File: src/rtl/result_formatter.sv
// result_formatter: converts a signed two's-complement ALU result into the
// magnitude / sign / error form used by the 7-segment output driver.
// Build option: define RESULT_FORMATTER_BCD_EN to convert the magnitude to
// packed BCD with an iterative double-dabble engine (CONVERT state). Without
// it, o_data is the zero-extended binary magnitude with one-cycle latency.
module result_formatter #(
   parameter int DATA_WIDTH = 16,
   parameter int OUT_WIDTH  = 20
) (
   input  logic                  clk,
   input  logic                  rst_n,
   input  logic [DATA_WIDTH-1:0] i_result,
   input  logic                  i_error,
   input  logic                  i_valid,
   output logic                  o_ready,
   output logic [OUT_WIDTH-1:0]  o_data,
   output logic                  o_error,
   output logic                  o_data_is_neg,
   output logic                  o_valid,
   input  logic                  i_ready
);

   if (DATA_WIDTH < 4 || OUT_WIDTH < DATA_WIDTH || (OUT_WIDTH % 4) != 0) begin : g_param_check
      $fatal(1, "result_formatter: illegal DATA_WIDTH/OUT_WIDTH combination");
   end

`ifdef RESULT_FORMATTER_BCD_EN
   typedef enum logic [1:0] {
      IDLE    = 2'd0,
      CONVERT = 2'd1,
      OUTPUT  = 2'd2
   } state_t;
`else
   typedef enum logic [1:0] {
      IDLE    = 2'd0,
      OUTPUT  = 2'd2
   } state_t;
`endif

   state_t state;
   state_t state_next;

   logic                  in_neg;
   logic [DATA_WIDTH-1:0] mag;
   logic                  accept;

   // Sign and magnitude of the incoming result; the most negative value
   // wraps to 2^(DATA_WIDTH-1), which is the correct unsigned magnitude.
   always_comb begin
      in_neg = i_result[DATA_WIDTH-1];
      mag    = in_neg ? ((~i_result) + DATA_WIDTH'(1)) : i_result;
      accept = (state == IDLE) && i_valid;
   end

`ifdef RESULT_FORMATTER_BCD_EN
   localparam int BCD_W  = 4 * ((DATA_WIDTH + 2) / 3);
   localparam int DD_W   = BCD_W + DATA_WIDTH;
   localparam int EXT_W  = (BCD_W > OUT_WIDTH) ? BCD_W : OUT_WIDTH;
   localparam int CNT_W  = $clog2(DATA_WIDTH);

   logic [DATA_WIDTH-1:0] bin_sr;
   logic [BCD_W-1:0]      bcd_sr;
   logic [CNT_W-1:0]      cnt;
   logic [BCD_W-1:0]      bcd_adj;
   logic [DD_W-1:0]       dd_shift;
   logic [EXT_W-1:0]      bcd_ext;
   logic                  bcd_ovf;
   logic                  convert_last;

   // One double-dabble step: add 3 to every nibble >= 5, then shift the
   // combined {bcd, bin} register left by one. bcd_ext is the BCD value that
   // results from this step, padded so overflow above OUT_WIDTH is a plain OR.
   always_comb begin
      bcd_adj = bcd_sr;
      for (int unsigned i = 0; i < BCD_W / 4; i++) begin
         if (bcd_sr[4*i +: 4] >= 4'd5) begin
            bcd_adj[4*i +: 4] = bcd_sr[4*i +: 4] + 4'd3;
         end
      end
      dd_shift     = {bcd_adj, bin_sr} << 1;
      bcd_ext      = EXT_W'(dd_shift[DD_W-1:DATA_WIDTH]);
      bcd_ovf      = |(bcd_ext >> OUT_WIDTH);
      convert_last = (state == CONVERT) && (cnt == '0);
   end

   // Double-dabble shift registers and step counter.
   always_ff @(posedge clk or negedge rst_n) begin
      if (!rst_n) begin
         bin_sr <= '0;
         bcd_sr <= '0;
         cnt    <= '0;
      end else if (accept && !i_error) begin
         bin_sr <= mag;
         bcd_sr <= '0;
         cnt    <= CNT_W'(DATA_WIDTH - 1);
      end else if (state == CONVERT) begin
         bin_sr <= dd_shift[DATA_WIDTH-1:0];
         bcd_sr <= dd_shift[DD_W-1:DATA_WIDTH];
         if (cnt != '0) begin
            cnt <= cnt - CNT_W'(1);
         end
      end
   end
`endif

   // State register.
   always_ff @(posedge clk or negedge rst_n) begin
      if (!rst_n) begin
         state <= IDLE;
      end else begin
         state <= state_next;
      end
   end

   // Next-state logic; unused encodings fall back to IDLE.
   always_comb begin
      state_next = state;
      case (state)
         IDLE: begin
            if (i_valid) begin
`ifdef RESULT_FORMATTER_BCD_EN
               state_next = i_error ? OUTPUT : CONVERT;
`else
               state_next = OUTPUT;
`endif
            end
         end
`ifdef RESULT_FORMATTER_BCD_EN
         CONVERT: begin
            if (cnt == '0) begin
               state_next = OUTPUT;
            end
         end
`endif
         OUTPUT: begin
            if (i_ready) begin
               state_next = IDLE;
            end
         end
         default: state_next = IDLE;
      endcase
   end

   // Output word registers; loaded on accept (and at the end of conversion
   // in the BCD build), otherwise held stable.
   always_ff @(posedge clk or negedge rst_n) begin
      if (!rst_n) begin
         o_data        <= '0;
         o_error       <= 1'b0;
         o_data_is_neg <= 1'b0;
      end else if (accept) begin
         if (i_error) begin
            o_data        <= '0;
            o_error       <= 1'b1;
            o_data_is_neg <= 1'b0;
         end else begin
            o_error       <= 1'b0;
            o_data_is_neg <= in_neg;
`ifdef RESULT_FORMATTER_BCD_EN
            o_data        <= '0;
`else
            o_data        <= OUT_WIDTH'(mag);
`endif
         end
      end
`ifdef RESULT_FORMATTER_BCD_EN
      else if (convert_last) begin
         if (bcd_ovf) begin
            o_data        <= '0;
            o_error       <= 1'b1;
            o_data_is_neg <= 1'b0;
         end else begin
            o_data        <= bcd_ext[OUT_WIDTH-1:0];
         end
      end
`endif
   end

   assign o_valid = (state == OUTPUT);
   assign o_ready = (state == IDLE) && rst_n;

endmodule

File: config.mk
export PLATFORM = asap7
export DESIGN_NAME = result_formatter
export DESIGN_NICKNAME = d
export VERILOG_FILES = /design/src/rtl/result_formatter.sv
export SDC_FILE = /design/constraint.sdc
export NUM_CORES = 1
export LEC_CHECK = 0
export BUFFER_PORTS_ARGS = -buffer_cell BUFx2_ASAP7_75t_R
export CAP_MARGIN = 30
export CORE_UTILIZATION = 55
export CORNER = BC
export CTS_CLUSTER_SIZE = 40
export DETAILED_ROUTE_END_ITERATION = 7
export PLACE_DENSITY = 0.85
export REMOVE_ABC_BUFFERS = 1
export SLEW_MARGIN = 20
export SYNTH_ARGS = -nofsm -noshare
export SYNTH_HDL_FRONTEND = slang
export SYNTH_SLANG_ARGS = --single-unit
File: constraint.sdc
# times in ps, capacitances in fF
create_clock -name clk -period 380 [get_ports clk]
set_input_delay 38 -clock clk [delete_from_list [all_inputs] [get_ports clk]]
set_output_delay 38 -clock clk [all_outputs]
set_load 2 [all_outputs]
==> results of run 1 <==
report_power, final:
group	internal [mW]	total (mW)	switching, mW
logic	0.0410	0.0818	0.0408
clock network	0.0141	0.0369	0.0228
registers	0.0776	0.0825	0.00493
per-stage QoR:
step	std cells	power [mW]	worst slack [ps]	utilization [%]
after floorplan	134	0.136	213	-
after global placement	214	0.165	192	72.0
after detailed placement	214	0.167	191	72.0
after CTS	218	0.202	219	73.0
after global routing	218	0.209	214	73.0
final	218	0.201	219	73.0
logic make-up (layout without fill, tap and decap cells):
logic type             Yosys count  count (layout)  synth area share [%]
flip-flops                      19              19                  40.4
buffers and inverters           34              68                  10.4
other                            2              23                 0.490
AND/OR/NAND/NOR                 27              27                  14.6
AO/OA/AOI/OAI                   30              30                  24.3
XOR/XNOR                        11              11                  9.89
worst max-delay path by stage:
stage,cells after the start,from,to
after floorplan,4,i_result[2],o_data[12]$_DFFE_PN0P_
after global placement,5,i_result[2],o_data[12]$_DFFE_PN0P_
after detailed placement,5,i_result[2],o_data[12]$_DFFE_PN0P_
after CTS,2,state[1]$_DFFE_PN0P_,o_ready
after global routing,2,state[1]$_DFFE_PN0P_,o_ready
final,2,state[1]$_DFFE_PN0P_,o_ready
state kept, by name, summed over array words and instances (netlist names):
register and cells:
o_data 16, o_data_is_neg 1, o_error 1, state 1
routing by layer:
layer / wire [um] / up-vias / share of wire (%)
M1: - / 499 / -
M2: 109 / 673 / 33
M5: 28 / 0 / 8.5
M6: 0 / 0 / 0
M3: 159 / 82 / 48
M4: 32 / 32 / 9.7
M7: 0 / - / 0
layout make-up:
cell class | count | area [um2] | area share, %
tap | 40 | 1.17 | 5.22
tie | 23 | 1.01 | 4.50
sequential | 19 | 7.20 | 32.2
timing repair buffer | 40 | 2.92 | 13.1
multi-input combinational | 68 | 8.70 | 39.0
clock buffer | 4 | 0.292 | 1.31
inverter | 24 | 1.05 | 4.70
cell usage in the layout (no fill, tap or decap):
| cell type | netlist | routed |
|---|---|---|
| INVx1 | 24 | 24 |
| XNOR2x2 | 3 | 3 |
| AO32x1 | 1 | 1 |
| XOR2x2 | 8 | 8 |
| OR3x1 | 2 | 2 |
| AND2x2 | 3 | 3 |
| OR4x1 | 1 | 1 |
| NOR2x1 | 1 | 1 |
| TIEHIx1 | 1 | 19 |
| AND3x1 | 2 | 2 |
| DFFASRHQNx1 | 19 | 19 |
| OA31x2 | 5 | 5 |
| AND4x1 | 2 | 2 |
| BUFx2 | 9 | 44 |
| OR4x2 | 1 | 1 |
| TIELOx1 | 1 | 4 |
| NAND2x1 | 7 | 7 |
| AO22x1 | 14 | 14 |
| OR3x2 | 1 | 1 |
| OR3x4 | 1 | 1 |
| OR2x2 | 2 | 2 |
| AO211x2 | 1 | 1 |
| AOI211x1 | 1 | 1 |
| OR5x1 | 3 | 3 |
| AO221x2 | 1 | 1 |
| AND4x2 | 1 | 1 |
| OA21x2 | 7 | 7 |
==> results.cfg, run 1 <==
[cts]
clk_path_buf_depth = 2
cts_hold_buf = 0
cts.sinks = 19
cts_tree = done
cts_buffers = 3
clk_pin_slew_ps = 24
root_buffer = BUFx2
postCtsSetupRepairBufs = 0
htreeDepth = 1
cts_resized = 0
insertion_delay_ps = 34

[grt]
grt_usage_pct = 6.92
busiest_layer = M2
grt_use_m4_pct = 2.69
gr-total-overflow = 0
grt_pass1_vias = 1261
grtUsagem3_pct = 13.5
grt_pass1_wl_um = 530
grt_max_degree = 21
grt.m2_usage_pct = 13.9

[timing]
slew-limit-headroom_pct = 77.0
fin_crit_sh_pct = 42.4
hold_violations = 0
fin_skew_ps = 3.05
maxSlewViolCount = 0
timing.fmax_ghz = 6.20
tns_ps = 0
rsz0062_at_grt = no
setup_viol = 0
period_minus_slack_ps = 161
max_slew.worst_pin.slew_ps = 73.5
hold_ws_ps = 9.21

[finish]
syn_to_final_growth_pct = 25.2
n_antenna_cell = 0
design_area_um2 = 22.3
finalNetCount = 200
fillers = 163
drive_gt1_share_pct = 43.8

[critical_path]
critPathMaxFanout = 4
cp-end-kind = primary output
worst_ep_arrival_time_ps = 123
critPathSlowestCell = DFFASRHQNx1
reg2reg_depth = 4
r2r-end = o_data[12]$_DFFE_PN0P_
worstPathBufferInverterCount = 1
path_class = reg2out
cpPeakStageDelay_ps = 53
critPathRequiredTime_ps = 342
rr_startpoint = state[1]$_DFFE_PN0P_
path_cells = AND2x2, BUFx2
r2r_slack_ps = 220
worst_setup_path_start_kind = register
cp_top_family = flip-flops

[routing]
drc = 0
drt_iter0_markers = 18
wl_per_cell_um = 1.51
postRouteAntennaNets = 0
first_pass_iters = 2
finalWirelength_um = 329
vias = 1286
via_per_inst = 5.90

[logic_synthesis]
yosysUniqueCellTypes = 28
yosysWarningCount = 1
netlist_instances = 123
synth_seq_area_share_pct = 40.4
synth_seq_cells = 19
synthTopCellsByArea = DFFASRHQNx1 (40%), AO22x1 (10%), XOR2x2 (7.2%)
synth_most_common_cell = INVx1
async_flop_share_pct = 100
synthFlopType = DFFASRHQNx1
synth.top_cell.area_share_pct = 40.4
avgSynthCellArea_um2 = 0.145
synth_area_leader_cell = DFFASRHQNx1
netlist_area_um2 = 17.8
synth_common_cells = INVx1 (24), DFFASRHQNx1 (19), AO22x1 (14)

[placement]
numPortBuffers = 40
postPlaceCellArea_um2 = 22.0
routabilityCongestion = 0.515
dp_hpwl_um = 266

[floorplanning]
rows = 20
io_pins = 45
coreArea_um2 = 30.6
die_w_um = 7.70
fp.dieH_um = 7.70
die_area_um2 = 59.2
initial_core_util_pct = 58.3

[min_path]
hp-class = in2async

[flow_run]
max_cap_violations = 0

[run_status]
status = complete, no violations

[power]
power_density_nw_per_um2 = 9010
p_leak_nw = 10.0
ir_drop_v = 0.00585
No activity file was read; power rests on OpenSTA's default activity.
==> run 2: changes to the inputs <==
ABC_AREA = 1   (was not set)
CORE_UTILIZATION = 48   (was 55)
PLACE_DENSITY = 0.78   (was 0.85)
clock period = 131 ps   (was 380 ps; I/O delays follow)
==> run 2 against run 1 <==
  * Non-clock buffer count rose by 27
  * Combinational power rose to 3.6 times the previous value
  * Clock power increased to 3.0 times the previous value
  * Largest power group is now combinational logic
  * Global-route usage increased by 0.57 points
  * Via count grew 24%
  * Worst setup slack got worse by 230 ps
  * Sequential cell count unchanged
  * Critical endpoint unchanged
  * Register-to-register slack worse by 230 ps
  * Wire length is 24% higher
  * The run now ends with setup timing unresolved
  * First-iteration DRC count down 56%
==> results.cfg, run 2 <==
[finish]
regMostFlops = o_data
syn_to_final_growth_pct = 35.9
drive_gt1_share_pct = 38.2
design_area_um2 = 27.7
finalNetCount = 273
instances_no_fill = 297
n_antenna_cell = 0
layout_commonest_cell = BUFx2
fillers = 205
final_cell_mix = BUFx2 (50), INVx1 (37), OAI21x1 (23)
largest_reg_flops = 16

[cts]
insertion_delay_ps = 34
cts.sinks = 19
clk_pin_slew_ps = 25
htreeDepth = 1
cts_buffers = 3
cts_tree = done
root_buffer = BUFx2
clk_path_buf_depth = 2

[critical_path]
critPathSlowestCell = DFFASRHQNx1
worst_ep_arrival_time_ps = 126
path_class = reg2out
r2r_slack_ps = -5
rr_startpoint = state[1]$_DFFE_PN0P_
cpPeakStageDelay_ps = 47
r2r-end = o_data[15]$_DFFE_PN0P_
reg2reg_depth = 5
cp-end-kind = primary output
critPathRequiredTime_ps = 118
critPathMaxFanout = 3
path_cells = BUFx3, AND2x4, BUFx6f
worst_setup_path_start_kind = register

[logic_synthesis]
netlist_area_um2 = 20.4
synth_most_common_cell = INVx1
avgSynthCellArea_um2 = 0.122
synthTopCellsByArea = DFFASRHQNx1 (35%), OAI21x1 (13%), NOR2x1 (9.4%)
synth_area_leader_cell = DFFASRHQNx1
async_flop_share_pct = 100
synthFlopType = DFFASRHQNx1
yosysUniqueCellTypes = 28
synth_common_cells = INVx1 (38), OAI21x1 (23), NOR2x1 (22)
synth_seq_area_share_pct = 35.3
synth.top_cell.area_share_pct = 35.3
yosysWarningCount = 1
netlist_instances = 167
synth_seq_cells = 19

[floorplanning]
coreArea_um2 = 40.2
initial_core_util_pct = 50.7
io_pins = 45
fp.dieH_um = 8.52
rows = 23
die_area_um2 = 72.6
die_w_um = 8.52

[grt]
grtUsagem3_pct = 16.1
grt_pass1_wl_um = 669
grt_use_m4_pct = 2.07
grt_pass1_vias = 1587
gr-total-overflow = 0
busiest_layer = M3
grt.m2_usage_pct = 14.9
grt_max_degree = 20
grt_usage_pct = 7.48

[timing]
period_minus_slack_ps = 139
fin_skew_ps = 1.99
hold_ws_ps = 2.05
tns_ps = -18.8
setup_viol = 4
slew-limit-headroom_pct = 86.1
hold_violations = 0
maxSlewViolCount = 0
timing.fmax_ghz = 7.19
max_slew.worst_pin.slew_ps = 44.4
fin_crit_sh_pct = 106
fin_ws_ps = -8.05
rsz0062_at_grt = yes

[placement]
postPlaceCellArea_um2 = 26.2
dp.cells = 281
dp_hpwl_um = 324
numPortBuffers = 40
routabilityCongestion = 0.473

[routing]
drt_iter0_markers = 8
postRouteAntennaNets = 0
vias = 1592
finalWirelength_um = 407
first_pass_iters = 3
drc = 0
via_per_inst = 5.36
wl_per_cell_um = 1.37

[power]
switching_share_pct = 38.7
p_leak_nw = 13.9
clkPwrFrac_pct = 17.3
intPower_mw = 0.395
combPwrFrac_pct = 45.6
p_total_mw = 0.645
ir_drop_v = 0.00831
p_seq_share_pct = 37.1
p_switching_mw = 0.249
power_density_nw_per_um2 = 23200

[run_status]
violations = setup timing
status = finished, violations left

[min_path]
min_path_cells = 4
hold_path_end = o_data[9]$_DFFE_PN0P_
hp-start = i_result[9]
hp-class = in2reg

[flow_run]
max_cap_violations = 0
==> run 2: cell types whose count changed after synthesis, sizes merged, moves of 8 or more <==
cell	previous run	this run
NOR2	1	24
OAI21	0	23
INV	24	39
AO22	14	4
NAND2	7	16
AND2	3	11
==> run 2: logic make-up after synthesis <==
logic type,synth area share [%]
AND/OR/NAND/NOR,26.8
AO/OA/AOI/OAI,21.1
buffers and inverters,12.4
XOR/XNOR,4.00
flip-flops,35.3
other,0.429
==> run 2: layout make-up <==
cell class | count | area [um2] | share of cell area, %
well taps | 46 | 1.34 | 4.84
flip-flops and latches | 19 | 7.20 | 26.0
repair buffers | 67 | 5.37 | 19.3
multi-input cells | 98 | 10.7 | 38.4
repair inverters | 1 | 0.0729 | 0.263
inverters | 39 | 1.79 | 6.47
tie cells | 23 | 1.01 | 3.63
clock buffers | 4 | 0.292 | 1.05
==> run 2: worst max path at each step <==
stage / from / end / slack (ps) / depth (start not counted)
global placement: state[1]$_DFFE_PN0P_ / o_data[14]$_DFFE_PN0P_ / -4 / 5
detailed placement: state[1]$_DFFE_PN0P_ / o_data[5]$_DFFE_PN0P_ / -6 / 5
global route: state[1]$_DFFE_PN0P_ / o_ready / -13 / 3
CTS: state[1]$_DFFE_PN0P_ / o_ready / -10 / 3
floorplan: state[1]$_DFFE_PN0P_ / o_data[5]$_DFFE_PN0P_ / -25 / 5
finish: state[1]$_DFFE_PN0P_ / o_ready / -8 / 3
==> run 2: layer usage <==
layer  wire, um  vias up
M4           36       33
M5           30        0
M2          138      824
M7            0        -
M3          201       93
M6            0        0
M1            -      642
==> run 2: worst max-delay path, delay by kind of cell, from the launching register on <==
family                 cells  cell delay (ps)
buffers and inverters      2               30
flip-flops                 1               47
AND/OR/NAND/NOR            1               14
==> run 2: power by group through the flow <==
stage	Clock (mW)	Combinational, mW	Sequential, mW
global route	0.120	0.309	0.242
detailed placement	0	0.277	0.245
global placement	0	0.275	0.244
finish	0.111	0.294	0.239
floorplan	0	0.166	0.244
CTS	0.113	0.288	0.240
==> run 2: what timing repair did <==
action                                  CTS  global route
gates cloned                              0             1
endpoints found under the hold margin    25             0
setup buffers                             1             2
pin swaps                                 0             4
endpoints found under the setup margin   16            16
hold buffers                              8             0
resized for setup                         5             7
==> run 2: through the flow <==
step / util, % / worst slack, ps
detailed placement: 65.2 / -5.60
finish: 68.9 / -8.05
global route: 68.9 / -12.8
floorplan: - / -25.1
CTS: 67.8 / -9.66
global placement: 65.2 / -4.14
==> run 3: changes to the inputs <==
SETUP_SLACK_MARGIN = 5.0   (was not set)
==> run 3 against run 2 <==
  * The run still ends with setup timing unresolved
  * Combinational power grew 2%
  * Highest routed layer unchanged
  * Final area grew 0.79%
  * Via count shrank 0.63%
  * Sequential power is essentially flat
  * Critical path depth is the same
  * Worst setup slack is essentially flat
  * Utilization grew 0.54 points
  * Critical path type unchanged
  * Sequential cell count is the same
  * Die area is the same
  * Count of clock-buffer cells in the layout is the same
==> results.cfg, run 3 (synthesized netlist as in run 2, its figures left out) <==
[timing]
fin_ws_ps = -8.09
rsz0062_at_grt = yes
timing.fmax_ghz = 7.19
period_minus_slack_ps = 139
slew-limit-headroom_pct = 86.2
maxSlewViolCount = 0
max_slew.worst_pin.slew_ps = 44.3
setup_viol = 8
fin_skew_ps = 2.00
fin_crit_sh_pct = 106
hold_violations = 0

[placement]
routabilityCongestion = 0.473
numPortBuffers = 40
place_ws_ps = -5.60
dp_hpwl_um = 324

[power]
p_switching_mw = 0.251
p_seq_share_pct = 36.8
intPower_mw = 0.401
ir_drop_v = 0.00765
p_leak_nw = 14.3
clkPwrFrac_pct = 17.1
power_density_nw_per_um2 = 23300
combPwrFrac_pct = 46.2
p_total_mw = 0.652
switching_share_pct = 38.5

[finish]
final_cell_mix = BUFx2 (50), INVx1 (37), OAI21x1 (23)
regArea_um2 = 7.20
layout_commonest_cell = BUFx2
drive_gt1_share_pct = 39.4
fillers = 203
n_antenna_cell = 0
largest_reg_flops = 16
multi_input_area_um2 = 10.7
syn_to_final_growth_pct = 36.9
regMostFlops = o_data
finalNetCount = 273

[cts]
clk_path_buf_depth = 2
htreeDepth = 1
root_buffer = BUFx2
clk_pin_slew_ps = 25
cts_tree = done
insertion_delay_ps = 34
cts.sinks = 19
cts_buffers = 3

[flow_run]
max_cap_violations = 0

[routing]
wl_per_cell_um = 1.36
vias = 1582
via_per_inst = 5.33
postRouteAntennaNets = 0
first_pass_iters = 2
finalWirelength_um = 403
drt_iter0_markers = 10
drc = 0

[floorplanning]
die_w_um = 8.52
rows = 23
coreArea_um2 = 40.2
die_area_um2 = 72.6
io_pins = 45
initial_core_util_pct = 50.7
fp.dieH_um = 8.52

[critical_path]
cpPeakStageDelay_ps = 47
cp-end-kind = primary output
path_class = reg2out
critPathRequiredTime_ps = 118
worst_setup_path_start_kind = register
critPathSlowestCell = DFFASRHQNx1
r2r_slack_ps = -6
critPathMaxFanout = 3
worst_ep_arrival_time_ps = 126
path_cells = BUFx3, AND2x4, BUFx6f

[run_status]
status = finished, violations left
violations = setup timing

[grt]
grt_pass1_wl_um = 683
grt_usage_pct = 7.64
grt_pass1_vias = 1612
grt_max_degree = 20
gr-total-overflow = 0

[min_path]
hp-class = in2reg
## run 3: cell count changes in the layout (fill, tap and decap cells not counted)
cell | previous run | this run
AO22x1 | 3 | 0
AO22x2 | 1 | 4
BUFx12f | 0 | 1
BUFx3 | 18 | 17
## run 3: path summary, 6_finish.rpt
| path | from | endpoint | cells past startpoint |
|---|---|---|---|
| min in group asynchronous | rst_n | o_data[13]$_DFFE_PN0P_ | 3 |
| min reg2reg | o_data[8]$_DFFE_PN0P_ | o_data[8]$_DFFE_PN0P_ | 1 |
| max | state[1]$_DFFE_PN0P_ | o_ready | 3 |
| max in group asynchronous | rst_n | o_data_is_neg$_DFFE_PN0P_ | 3 |
| max reg2reg | state[1]$_DFFE_PN0P_ | o_data[15]$_DFFE_PN0P_ | 5 |
| min | i_result[14] | o_data[14]$_DFFE_PN0P_ | 4 |
## run 3: through the flow
step           std cells  TNS [ps]  hold slack, ps  cell area [um2]  utilization (%)
2_1_floorplan        179      -328           -3.80             20.5                -
3_3_place_gp         281     -40.5            20.6             26.2             65.2
3_5_place_dp         281     -55.5            20.7             26.2             65.2
4_1_cts              297     -17.2           0.764             27.7             68.9
5_1_grt              297     -80.1           0.313             27.9             69.5
6_report             297     -22.5            1.81             27.9             69.5
## run 3: worst max-delay path: cells and delay by family (launching register included)
family | cells | cell delay (ps)
AND/OR/NAND/NOR | 1 | 14
buffers and inverters | 2 | 30
flip-flops | 1 | 47
## run 3: cell type report
type | instances | area share, %
clock buffers | 4 | 1.04
inverters | 39 | 6.42
multi-input cells | 98 | 38.3
flip-flops and latches | 19 | 25.8
well taps | 46 | 4.80
tie cells | 23 | 3.60
repair buffers | 67 | 19.8
repair inverters | 1 | 0.261
## run 3: timing repair
action	4_1_cts	5_1_grt
resized for setup	9	8
pin swaps	11	11
endpoints found under the setup margin	20	20
hold buffers	8	0
hold endpoints to repair	25	0
setup buffers	3	0
gates cloned	1	0
## run 3: layer usage
layer	global-route usage [%]	vias to the layer above	routed length [um]
M6	0	0	0
M3	16.3	92	196
M5	3.53	0	32
M2	15.3	813	137
M1	-	642	-
M7	0	-	0
M4	2.07	35	37
## run 3: power groups by stage
stage | combinational [mW] | clock [mW] | sequential (mW)
2_1_floorplan | 0.166 | 0 | 0.244
3_3_place_gp | 0.275 | 0 | 0.244
3_5_place_dp | 0.277 | 0 | 0.245
4_1_cts | 0.295 | 0.113 | 0.240
5_1_grt | 0.316 | 0.120 | 0.242
6_report | 0.301 | 0.111 | 0.240
